### src/rtl/motor_pkg.sv
// Shared types, default constants and the demand clamp for the motor PWM path.
package motor_pkg;

  typedef enum logic [2:0] {
    StIdle,
    StRamp,
    StRun,
    StBrake,
    StHold
  } motor_state_e;

  localparam int unsigned PWM_PERIOD_BITS = 9;
  localparam int unsigned PWM_PRESCALE    = 2;
  localparam int unsigned PWM_MAX_DUTY    = 480;
  localparam int unsigned PWM_RAMP_STEP   = 4;
  localparam int unsigned PWM_BRAKE_HOLD  = 8;

  // Negative demand maps to 0, anything above max_duty saturates. The result is
  // always non-negative, so callers may truncate it to their counter width.
  function automatic logic [9:0] clamp_demand(input logic signed [9:0] demand,
                                              input logic [9:0]        max_duty);
    logic [9:0] target;
    if (demand < 0) begin
      target = '0;
    end else if ($unsigned(demand) > max_duty) begin
      target = max_duty;
    end else begin
      target = $unsigned(demand);
    end
    return target;
  endfunction

endpackage

### src/rtl/pwm_counter.sv
// Prescaler plus free-running period counter; flags the last tick of each period.
module pwm_counter #(
  parameter int unsigned PERIOD_BITS = 9,
  parameter int unsigned PRESCALE    = 2
) (
  input  logic                   clk,
  input  logic                   reset,
  output logic [PERIOD_BITS-1:0] cnt,
  output logic                   tick,
  output logic                   boundary
);

  localparam int unsigned PreW = (PRESCALE > 1) ? $clog2(PRESCALE) : 1;

  logic [PreW-1:0]        pre_q;
  logic [PERIOD_BITS-1:0] cnt_q;

  assign tick     = (pre_q == PreW'(PRESCALE - 1));
  assign boundary = tick && (cnt_q == '1);
  assign cnt      = cnt_q;

  // Prescaler wraps every PRESCALE clocks; the period counter advances once per tick.
  always_ff @(posedge clk) begin
    if (reset) begin
      pre_q <= '0;
      cnt_q <= '0;
    end else begin
      if (tick) begin
        pre_q <= '0;
        cnt_q <= cnt_q + PERIOD_BITS'(1);
      end else begin
        pre_q <= pre_q + PreW'(1);
      end
    end
  end

endmodule

### src/rtl/motor_pwm_driver.sv
// Motor PWM driver: clamp, soft-start slew, brake override with hold-off.
module motor_pwm_driver
  import motor_pkg::*;
#(
  parameter int unsigned PERIOD_BITS = PWM_PERIOD_BITS,
  parameter int unsigned PRESCALE    = PWM_PRESCALE,
  parameter int unsigned MAX_DUTY    = PWM_MAX_DUTY,
  parameter int unsigned RAMP_STEP   = PWM_RAMP_STEP,
  parameter int unsigned BRAKE_HOLD  = PWM_BRAKE_HOLD
) (
  input  logic                   clk,
  input  logic                   reset,
  input  logic signed [9:0]      demand,
  input  logic                   brake,
  output logic                   pwm_out,
  output logic [PERIOD_BITS-1:0] duty_applied,
  output logic                   ramping,
  output logic                   braking
);

  localparam int unsigned HoldW = $clog2(BRAKE_HOLD + 1);
  localparam logic [PERIOD_BITS:0] RampInc = (PERIOD_BITS + 1)'(RAMP_STEP);

  motor_state_e           state_q, state_d;
  logic [PERIOD_BITS-1:0] duty_q, duty_d;
  logic [HoldW-1:0]       hold_q, hold_d;
  logic                   pwm_q, pwm_d;

  logic [PERIOD_BITS-1:0] cnt;
  logic                   tick;
  logic                   boundary;
  logic [PERIOD_BITS-1:0] target;
  logic [PERIOD_BITS:0]   step_sum;
  logic [PERIOD_BITS-1:0] step_duty;
  logic                   unused_tick;

  pwm_counter #(
    .PERIOD_BITS(PERIOD_BITS),
    .PRESCALE   (PRESCALE)
  ) u_pwm_counter (
    .clk     (clk),
    .reset   (reset),
    .cnt     (cnt),
    .tick    (tick),
    .boundary(boundary)
  );

  assign unused_tick = tick;
  assign target      = PERIOD_BITS'(clamp_demand(demand, 10'(MAX_DUTY)));

  // Next-state: brake overrides everything; otherwise duty moves only at a period boundary.
  always_comb begin
    state_d   = state_q;
    duty_d    = duty_q;
    hold_d    = hold_q;
    step_sum  = {1'b0, duty_q} + RampInc;
    step_duty = (step_sum >= {1'b0, target}) ? target : step_sum[PERIOD_BITS-1:0];

    if (brake) begin
      state_d = StBrake;
      duty_d  = '0;
      hold_d  = '0;
    end else begin
      unique case (state_q)
        StIdle: begin
          if (boundary && (target != '0)) begin
            state_d = StRamp;
            duty_d  = step_duty;
          end
        end
        StRamp, StRun: begin
          if (boundary) begin
            if (target > duty_q) begin
              // Rises are slew-limited; reaching the target ends the ramp.
              duty_d  = step_duty;
              state_d = (step_duty == target) ? StRun : StRamp;
            end else begin
              // Falls are applied in one step.
              duty_d  = target;
              state_d = (target == '0) ? StIdle : StRun;
            end
          end
        end
        StBrake: begin
          state_d = StHold;
          hold_d  = '0;
        end
        StHold: begin
          duty_d = '0;
          if (boundary) begin
            if (hold_q == HoldW'(BRAKE_HOLD - 1)) begin
              state_d = StIdle;
              hold_d  = '0;
            end else begin
              hold_d = hold_q + HoldW'(1);
            end
          end
        end
        default: begin
          state_d = StIdle;
          duty_d  = '0;
          hold_d  = '0;
        end
      endcase
    end

    pwm_d = (cnt < duty_q) && !brake && (state_q != StBrake) && (state_q != StHold);
  end

  // State, duty, hold counter and the registered PWM output.
  always_ff @(posedge clk) begin
    if (reset) begin
      state_q <= StIdle;
      duty_q  <= '0;
      hold_q  <= '0;
      pwm_q   <= 1'b0;
    end else begin
      state_q <= state_d;
      duty_q  <= duty_d;
      hold_q  <= hold_d;
      pwm_q   <= pwm_d;
    end
  end

  assign pwm_out      = pwm_q;
  assign duty_applied = duty_q;
  assign ramping      = (state_q == StRamp);
  assign braking      = (state_q == StBrake) || (state_q == StHold);

endmodule

### config.mk
export PLATFORM = asap7
export DESIGN_NAME = motor_pwm_driver
export DESIGN_NICKNAME = d
export VERILOG_FILES = /design/src/rtl/motor_pkg.sv /design/src/rtl/pwm_counter.sv /design/src/rtl/motor_pwm_driver.sv
export SDC_FILE = /design/constraint.sdc
export NUM_CORES = 1
export LEC_CHECK = 0
export BUFFER_PORTS_ARGS = -buffer_cell BUFx2_ASAP7_75t_R
export CORE_ASPECT_RATIO = 1.25
export CORE_MARGIN = 1.5
export CORE_UTILIZATION = 25
export CORNER = TC
export DETAILED_ROUTE_END_ITERATION = 12
export HOLD_SLACK_MARGIN = 3.0
export SLEW_MARGIN = 20
export SYNTH_ARGS = -nofsm -noshare
export SYNTH_HDL_FRONTEND = slang
export SYNTH_SLANG_ARGS = --single-unit
### constraint.sdc
# times in ps, capacitances in fF
create_clock -name clk -period 1010 [get_ports clk]
set_input_delay 202 -clock clk [delete_from_list [all_inputs] [get_ports clk]]
set_output_delay 202 -clock clk [all_outputs]
set_load 2 [all_outputs]
==> impl_metrics.json, run 1 <==
{
  "status": "finished clean",
  "insertion_delay_ps": 57,
  "layout_common_cells": "INVx1, DFFHQNx1, BUFx2",
  "rsz0062_at_grt": "no",
  "cts_setup_buffers": 0,
  "timing.final.ws_setup_ps": 493,
  "ir_drop_uv": 574,
  "worst_pin_slew_ps": 115,
  "finalClockSkew_ps": 3.47,
  "route.detailed.drc": 0,
  "start_kind": "primary input",
  "powerDensity_mw_per_mm2": 1820,
  "seq_power_share_pct": 54.1,
  "wl_m3_um": 285,
  "wl_m2_um": 249,
  "holdPathEnd": "hold_q[3]",
  "drt_iter0_markers": 58,
  "preCtsSetupSlack_ps": 433,
  "p_sw_share_pct": 29.2,
  "critPathKind": "primary input to register",
  "slew-limit-headroom_pct": 63.9,
  "cts-root-buf": "BUFx4",
  "fin_util_pct": 29.1,
  "highest_layer": "M5",
  "critPathMaxStageDelay_ps": 50,
  "finalCritPeriodShare_pct": 51.1,
  "grt_util_all_layers_pct": 3.71,
  "drv_cap": 0,
  "setup-violations-final": 0,
  "crit_chain": "BUFx2, INVx1, AND2x2, FAx1, AND5x1, AND5x2, NOR3x2, OR4x1, AOI21x1",
  "wl_m4_um": 47,
  "gp_congestion": 0.531,
  "worstPathRequired_ps": 1054,
  "reg2reg_depth": 8,
  "grt_pass1_vias": 2106,
  "syn-instance-count": 255,
  "timing_hold_violations_final": 0,
  "io_buffers": 24,
  "r2r_end": "state_q[1]",
  "yosysWarningCount": 1,
  "power.switching_uw": 17.9,
  "power_uw": 61.1,
  "ys_seq_area_share_pct": 26.4,
  "antenna_left": 0,
  "fp.dieH_um": 15.2,
  "final_common_cell": "INVx1",
  "clockBufferDepth": 2,
  "path_clk_slew_ps": 31,
  "vias": 2240,
  "slowest_stage": "AND5x1",
  "die_w_um": 12.8,
  "hpwl_um": 484,
  "grt_first_pass_wirelength_um": 968,
  "cp_data_arrival_time_ps": 560,
  "power.leakage_uw": 0.0298,
  "die-area_sq_um": 194,
  "syn-cell-area_sq_um": 29.9,
  "drive_gt1_share_pct": 31.5,
  "nets": 285,
  "combPwrFrac_pct": 17.9,
  "first_pass_iters": 2,
  "overflow": 0,
  "max_freq_mhz": 1940,
  "area_delta_synth_final_pct": 12.4,
  "viasPerCell": 6.26,
  "reg2reg_slack_ps": 553,
  "finalCriticalPeriod_ps": 517,
  "ys_types": 35,
  "cts_tree": "done",
  "ys_ff_latch": 27,
  "initial_utilization_pct": 25.9,
  "htree_levels": 1,
  "io_pins": 25,
  "syn-num-nets": 269,
  "cts_hold_buf": 0,
  "tritoncts.num_buffers": 3,
  "coreArea_sq_um": 115,
  "totalWireLength_um": 603,
  "p_int_uw": 43.2,
  "holdWs_ps": 58.8,
  "cts_sinks": 27,
  "timing.rr.start": "duty_applied[2]",
  "grt_start_max_net_pins": 20,
  "routedWlPerCell_um": 1.68,
  "std_cell_rows": 44,
  "holdPathStages": 2,
  "avgSynthCellArea_sq_um": 0.117,
  "endpoint_kind": "register",
  "critPathMaxFanout": 19,
  "cts-resized-gates": 0,
  "clkPwrFrac_pct": 28.0,
  "slew_viol_final": 0,
  "hp-class": "register to register",
  "n_antenna_cell": 0,
  "worstHoldStart": "hold_q[3]",
  "tns_ps": 0
}
[state kept, by name, indices dropped and copies added, names as in the netlist]
signal              cells
state_q                 3
u_pwm_counter.tick      1
hold_q                  4
u_pwm_counter.cnt       9
duty_applied            9
pwm_out                 1
[power by group through the flow]
stage | logic (uW) | clock network, uW | registers, uW
floorplan | 9.64 | 0 | 33.9
global placement | 10.9 | 0 | 34.5
detailed placement | 10.9 | 0 | 34.5
CTS | 11.0 | 17.5 | 33.1
global route | 11.5 | 18.3 | 33.2
finish | 10.9 | 17.1 | 33.1
[critical path: cells and delay by family]
kind                     cells  cell delay [ps]
AO/OA/AOI/OAI                1               13
adder cells (fa/ha/maj)      1               48
buffers and inverters        2               75
AND/OR/NAND/NOR              5              219
[layer usage]
metal / vias to the layer above / track usage, %
M4: 16 / 1.06
M3: 95 / 7.33
M7: - / 0
M2: 1204 / 8.29
M6: 0 / 0
M5: 0 / 1.36
M1: 925 / -
[per-stage QoR]
| stage | cell area, sq um | instances |
|---|---|---|
| detailed placement | 33.1 | 354 |
| global placement | 33.1 | 354 |
| finish | 33.5 | 358 |
| floorplan | 29.9 | 255 |
| CTS | 33.5 | 358 |
| global route | 33.5 | 358 |
[area by class of cell]
| type | instances | area (sq um) |
|---|---|---|
| repair buffers | 24 | 1.75 |
| fillers | 552 | 81.9 |
| clock buffers | 3 | 0.306 |
| clock inverters | 1 | 0.117 |
| well taps | 88 | 2.57 |
| multi-input cells | 184 | 19.6 |
| flip-flops and latches | 27 | 7.87 |
| inverters | 31 | 1.36 |
[cells by family after synthesis]
kind of cell    synth area share [%]
simple gates                    39.5
compound gates                  18.2
buf+inv                         8.06
flops                           26.4
xor+xnor                        5.96
fa+ha+maj                       2.00
[worst max path at each step]
stage                          from         end  slack, ps  cells after the start
after CTS                 demand[9]  state_q[1]        498                      9
after global routing      demand[9]  state_q[1]        482                      9
after detailed placement  demand[9]  state_q[1]        433                      9
after global placement    demand[9]  state_q[1]        436                      9
after floorplan           demand[9]  state_q[1]        493                      9
final                     demand[9]  state_q[1]        493                      9
[cells in the mapped netlist, drive strengths merged]
library cell	instances	area (sq um)
OR3	22	1.97
AO21	16	1.40
XNOR2	7	1.14
NOR3	3	0.612
FA	1	0.204
INV	31	1.36
NAND2	12	1.05
AND3	23	2.01
OA21	8	0.816
AND2	11	0.962
MAJ	3	0.394
AOI21	6	0.700
OAI21	6	0.700
NAND3	1	0.160
OR5	3	0.350
AO221	1	0.146
AND4	6	0.612
AND5	6	1.05
AO22	2	0.262
OA211	7	0.816
DFFHQN	27	7.87
OA22	2	0.292
AOI22	2	0.292
NOR2	12	1.05
OR4	12	1.25
BUF	13	1.05
XOR2	4	0.642
OR2	8	0.700
Power figures use the tool's default switching activity.
==> run 2, diff against run 1 <==
Settings changed: ABC_AREA set to 1.
Clock period 1010 ps to 541 ps, I/O delays scaled along.
==> impl_metrics.json, run 2 <==
{
  "power_uw": 150,
  "coreArea_sq_um": 141,
  "htree_levels": 1,
  "ys_ff_latch": 27,
  "clkPwrFrac_pct": 19.7,
  "async_flop_share_pct": 0,
  "io_buffers": 24,
  "synth_common_cells": "INVx1, NAND2x1, AOI21x1",
  "path_clk_slew_ps": 28,
  "combPwrFrac_pct": 37.2,
  "setup-violations-final": 0,
  "powerDensity_mw_per_mm2": 3760,
  "power.leakage_uw": 0.0324,
  "timing.final.ws_setup_ps": 75.6,
  "cts-resized-gates": 0,
  "grt_pass1_vias": 2488,
  "vias": 2397,
  "drive_gt1_share_pct": 25.7,
  "antenna_left": 0,
  "hp-class": "primary input to register",
  "finalCriticalPeriod_ps": 465,
  "ys_types": 33,
  "yosysTopAreaCellShare_pct": 22.1,
  "slew-limit-headroom_pct": 70.6,
  "wl_m2_um": 256,
  "register_area_sq_um": 7.87,
  "n_antenna_cell": 0,
  "cp_data_arrival_time_ps": 512,
  "multiInputGateArea_sq_um": 24.3,
  "endpoint_kind": "register",
  "p_sw_share_pct": 36.9,
  "routedWlPerCell_um": 1.51,
  "cts_sinks": 27,
  "tns_ps": 0,
  "clockBufferDepth": 2,
  "wl_m4_um": 39,
  "cts_tree": "done",
  "critPathKind": "register to register",
  "yosysWarningCount": 1,
  "worstPathRequired_ps": 587,
  "drv_cap": 0,
  "syn-instance-count": 313,
  "overflow": 0,
  "route.detailed.drc": 0,
  "first_pass_iters": 4,
  "grt_first_pass_wirelength_mm": 1.12,
  "die_w_um": 13.7,
  "grt_util_all_layers_pct": 3.70,
  "rsz0062_at_grt": "no",
  "insertion_delay_ps": 56,
  "grt_start_max_net_pins": 15,
  "totalWireLength_um": 651,
  "synth_top_cell_by_area": "DFFHQNx1",
  "area_delta_synth_final_pct": 12.0,
  "drt_iter0_markers": 28,
  "status": "finished clean",
  "std_cell_rows": 49,
  "final_common_cell": "INVx1",
  "tritoncts.num_buffers": 3,
  "p_int_uw": 94.8,
  "seq_power_share_pct": 43.2,
  "syn-cell-area_sq_um": 35.7,
  "preCtsSetupSlack_ps": 68.6,
  "ys_seq_area_share_pct": 22.1,
  "fp.dieH_um": 16.4,
  "syn-num-nets": 327,
  "timing_hold_violations_final": 0,
  "cts_setup_buffers": 0,
  "finalClockSkew_ps": 3.94,
  "power.switching_uw": 55.6,
  "slew_viol_final": 0,
  "start_kind": "register",
  "hpwl_um": 566,
  "wl_m3_um": 334,
  "io_pins": 25,
  "layout_common_cells": "INVx1, NAND2x1, AOI21x1",
  "nets": 349,
  "worst_pin_slew_ps": 93.9,
  "synthTopCellsByArea": "DFFHQNx1, NAND2x1, AOI21x1",
  "die-area_sq_um": 224,
  "cts_hold_buf": 0,
  "viasPerCell": 5.55,
  "nFillCells": 662,
  "cts-root-buf": "BUFx4",
  "max_freq_mhz": 2150,
  "yosys.cell_count.top_type": "INVx1",
  "avgSynthCellArea_sq_um": 0.114,
  "ys_dominant_reg_cell": "DFFHQNx1",
  "critPathMaxFanout": 8,
  "finalCritPeriodShare_pct": 86.0,
  "ir_drop_uv": 1150,
  "initial_utilization_pct": 25.4,
  "gp_congestion": 0.533
}
[run 2: routing by layer]
layer	GRT usage [%]	vias to the layer above	part of all wire [%]
M1	-	1037	-
M2	7.68	1268	39
M3	8.02	78	51
M4	0.809	14	6.0
M5	1.36	0	3.2
M6	0	0	0
M7	0	-	0
[run 2: metrics by stage]
stage                     util, %  instances  hold slack (ps)  area, sq um
after floorplan                 -        313             60.9         35.7
after global placement       28.1        428             62.7         39.6
after detailed placement     28.1        428             63.1         39.6
after CTS                    28.4        432             59.7         40.0
after global routing         28.4        432             58.1         40.0
final                        28.4        432             61.6         40.0
[run 2: final timing paths]
check                       startpoint                    to  slack [ps]  depth (start not counted)
setup / recovery       duty_applied[2]       duty_applied[1]          76                         14
hold / removal                   reset            state_q[1]          62                          2
setup reg to reg       duty_applied[2]       duty_applied[1]          76                         14
hold reg to reg   u_pwm_counter.cnt[1]  u_pwm_counter.cnt[1]          62                          1
[run 2: kinds of logic after synthesis]
logic type	after synthesis	synth area share, %
AO/OA/AOI/OAI	81	24.9
XOR/XNOR	9	4.04
adder cells (fa/ha/maj)	3	1.31
buffers and inverters	67	9.72
flip-flops	27	22.1
AND/OR/NAND/NOR	126	38.0
[run 2: power by group through the flow]
stage | Combinational, uW | Sequential, uW | Clock, uW
final | 55.9 | 65.0 | 29.6
after floorplan | 49.6 | 66.2 | 0
after global placement | 56.0 | 67.5 | 0
after CTS | 56.6 | 65.0 | 30.9
after global routing | 59.1 | 65.2 | 32.5
after detailed placement | 56.4 | 67.6 | 0
[run 2: cell type report]
class,instances,area share (%)
Sequential cell,27,19.7
Inverter,60,6.93
Clock buffer,4,0.948
Tap cell,98,7.15
Multi-Input combinational cell,219,60.9
Timing Repair Buffer,24,4.38
[run 2: critical path, cell delays in order, from the launching register on]
cell,delay [ps]
DFFHQNx1,88
NOR2x2,40
NAND3x2,34
NOR2x2,23
NAND2x2,24
FAx1,60
OAI21x1,25
NOR2x2,23
NAND2x2,15
NOR2x1,14
AOI21x1,17
NAND2x2,33
NAND2x2,22
AND2x4,25
NOR2x2,9
==> run 3, diff against run 2 <==
Settings changed: CELL_PAD_IN_SITES_DETAIL_PLACEMENT set to 0, CELL_PAD_IN_SITES_GLOBAL_PLACEMENT set to 1, PLACE_DENSITY_LB_ADDON set to 0.1.
==> impl_metrics.json, run 3 (synthesized netlist as in run 2, its figures left out) <==
{
  "cts-root-buf": "BUFx4",
  "fin_util_pct": 28.5,
  "critPathMaxStageDelay_ps": 89,
  "critPathKind": "register to register",
  "timing_hold_violations_final": 0,
  "path_buf_inv": 0,
  "final_cell_area_sq_um": 40.1,
  "fp.dieH_um": 16.4,
  "slew-limit-headroom_pct": 68.8,
  "preCtsSetupSlack_ps": 67.1,
  "initial_utilization_pct": 25.4,
  "wl_m2_um": 330,
  "critPathMaxFanout": 8,
  "endpoint_kind": "register",
  "cts_sinks": 27,
  "grt_start_max_net_pins": 16,
  "post_dp_cell_area_sq_um": 39.6,
  "worstPathRequired_ps": 589,
  "first_pass_iters": 2,
  "critPathTopFamily": "simple AND/OR/NAND/NOR gates",
  "cts_setup_buffers": 0,
  "antenna_left": 0,
  "nFillCells": 703,
  "routedWlPerCell_um": 1.75,
  "powerDensity_mw_per_mm2": 3950,
  "layout_common_cells": "INVx1, NAND2x1, AOI21x1",
  "hpwl_um": 644,
  "ir_drop_uv": 1190,
  "drive_gt1_share_pct": 25.7,
  "nets": 349,
  "final_common_cell": "INVx1",
  "finalCritPeriodShare_pct": 86.3,
  "area_delta_synth_final_pct": 12.4,
  "power.switching_uw": 57.6,
  "totalWireLength_um": 754,
  "tns_ps": 0,
  "finalCriticalPeriod_ps": 467,
  "slew_viol_final": 0,
  "setup-violations-final": 0,
  "grt_first_pass_wirelength_mm": 1.20,
  "viasPerCell": 5.63,
  "clkPwrFrac_pct": 23.3,
  "grt_pass1_vias": 2390,
  "n_antenna_cell": 0,
  "crit_chain": "NOR2x2, NAND3x2, NOR2x2, NAND2x2, FAx1, OAI21x1, NOR2x2, NAND2x2, NOR2x1, AOI21x1, NAND2x2, NAND2x2, AND2x4, NOR2x2",
  "p_sw_share_pct": 36.4,
  "cts-resized-gates": 0,
  "io_buffers": 24,
  "status": "finished clean",
  "worst_pin_slew_ps": 99.9,
  "wl_m4_um": 31,
  "die-area_sq_um": 224,
  "timing.final.ws_setup_ps": 74.3,
  "route.detailed.drc": 0,
  "drv_cap": 0,
  "vias": 2434,
  "overflow": 0,
  "finalClockSkew_ps": 3.60,
  "wl_m3_um": 377,
  "p_int_uw": 101,
  "std_cell_rows": 49,
  "cts_tree": "done",
  "seq_power_share_pct": 41.1,
  "slowest_stage": "DFFHQNx1",
  "register_area_sq_um": 7.87,
  "rsz0062_at_grt": "no",
  "die_w_um": 13.7,
  "multiInputGateArea_sq_um": 24.3,
  "htree_levels": 1,
  "coreArea_sq_um": 141,
  "hp-class": "primary input to register",
  "clockBufferDepth": 2,
  "combPwrFrac_pct": 35.6,
  "start_kind": "register",
  "tritoncts.num_buffers": 3,
  "power_uw": 158,
  "path_clk_slew_ps": 30,
  "drt_iter0_markers": 32,
  "power.leakage_uw": 0.0326,
  "grt_util_all_layers_pct": 4.15,
  "io_pins": 25,
  "cp_data_arrival_time_ps": 514,
  "max_freq_mhz": 2140,
  "insertion_delay_ps": 56,
  "gp_congestion": 0.520,
  "cts_hold_buf": 0
}
==> run 3: cell count changes in the layout (fill, tap and decap cells not counted) <==
| cell | before | now |
|---|---|---|
| BUFx10 | 0 | 1 |
| BUFx2 | 25 | 24 |
==> run 3: stage by stage <==
stage	cells	hold WS (ps)
5_1_grt	432	56.3
6_report	432	59.3
3_3_place_gp	428	62.9
3_5_place_dp	428	62.8
4_1_cts	432	56.8
2_1_floorplan	313	60.9
==> run 3: worst paths after layout <==
kind                endpoint  depth (start not counted)  slack, ps            start
min               state_q[1]                          2         59            reset
min reg2reg        hold_q[3]                          2         63        hold_q[3]
max reg2reg  duty_applied[1]                         14         74  duty_applied[2]
max          duty_applied[1]                         14         74  duty_applied[2]
==> run 3: final cells by class <==
type                            instances  share of cell area [%]
Timing Repair Buffer                   24                    4.36
Sequential cell                        27                    19.6
Clock buffer                            4                    1.27
Inverter                               60                    6.91
Multi-Input combinational cell        219                    60.7
Tap cell                               98                    7.12
==> run 3: layer usage <==
layer | track usage [%] | part of all wire (%)
M2 | 9.25 | 44
M3 | 8.69 | 50
M4 | 0.930 | 4.1
M6 | 0 | 0
M5 | 1.10 | 2.0
M7 | 0 | 0
==> run 3: worst register-to-register path, delay by kind of cell, from the launching register on <==
family          cells  stage delay [ps]
simple gates       11              269
compound gates      2               42
fa+ha+maj           1               58
flops               1               89
==> run 3: power groups by stage <==
| stage | sequential, uW | clock [uW] | combinational, uW |
|---|---|---|---|
| 2_1_floorplan | 66.2 | 0 | 49.6 |
| 6_report | 65.0 | 36.9 | 56.4 |
| 4_1_cts | 65.0 | 39.0 | 57.5 |
| 3_3_place_gp | 67.6 | 0 | 57.4 |
| 3_5_place_dp | 67.7 | 0 | 57.4 |
| 5_1_grt | 65.2 | 40.5 | 59.8 |
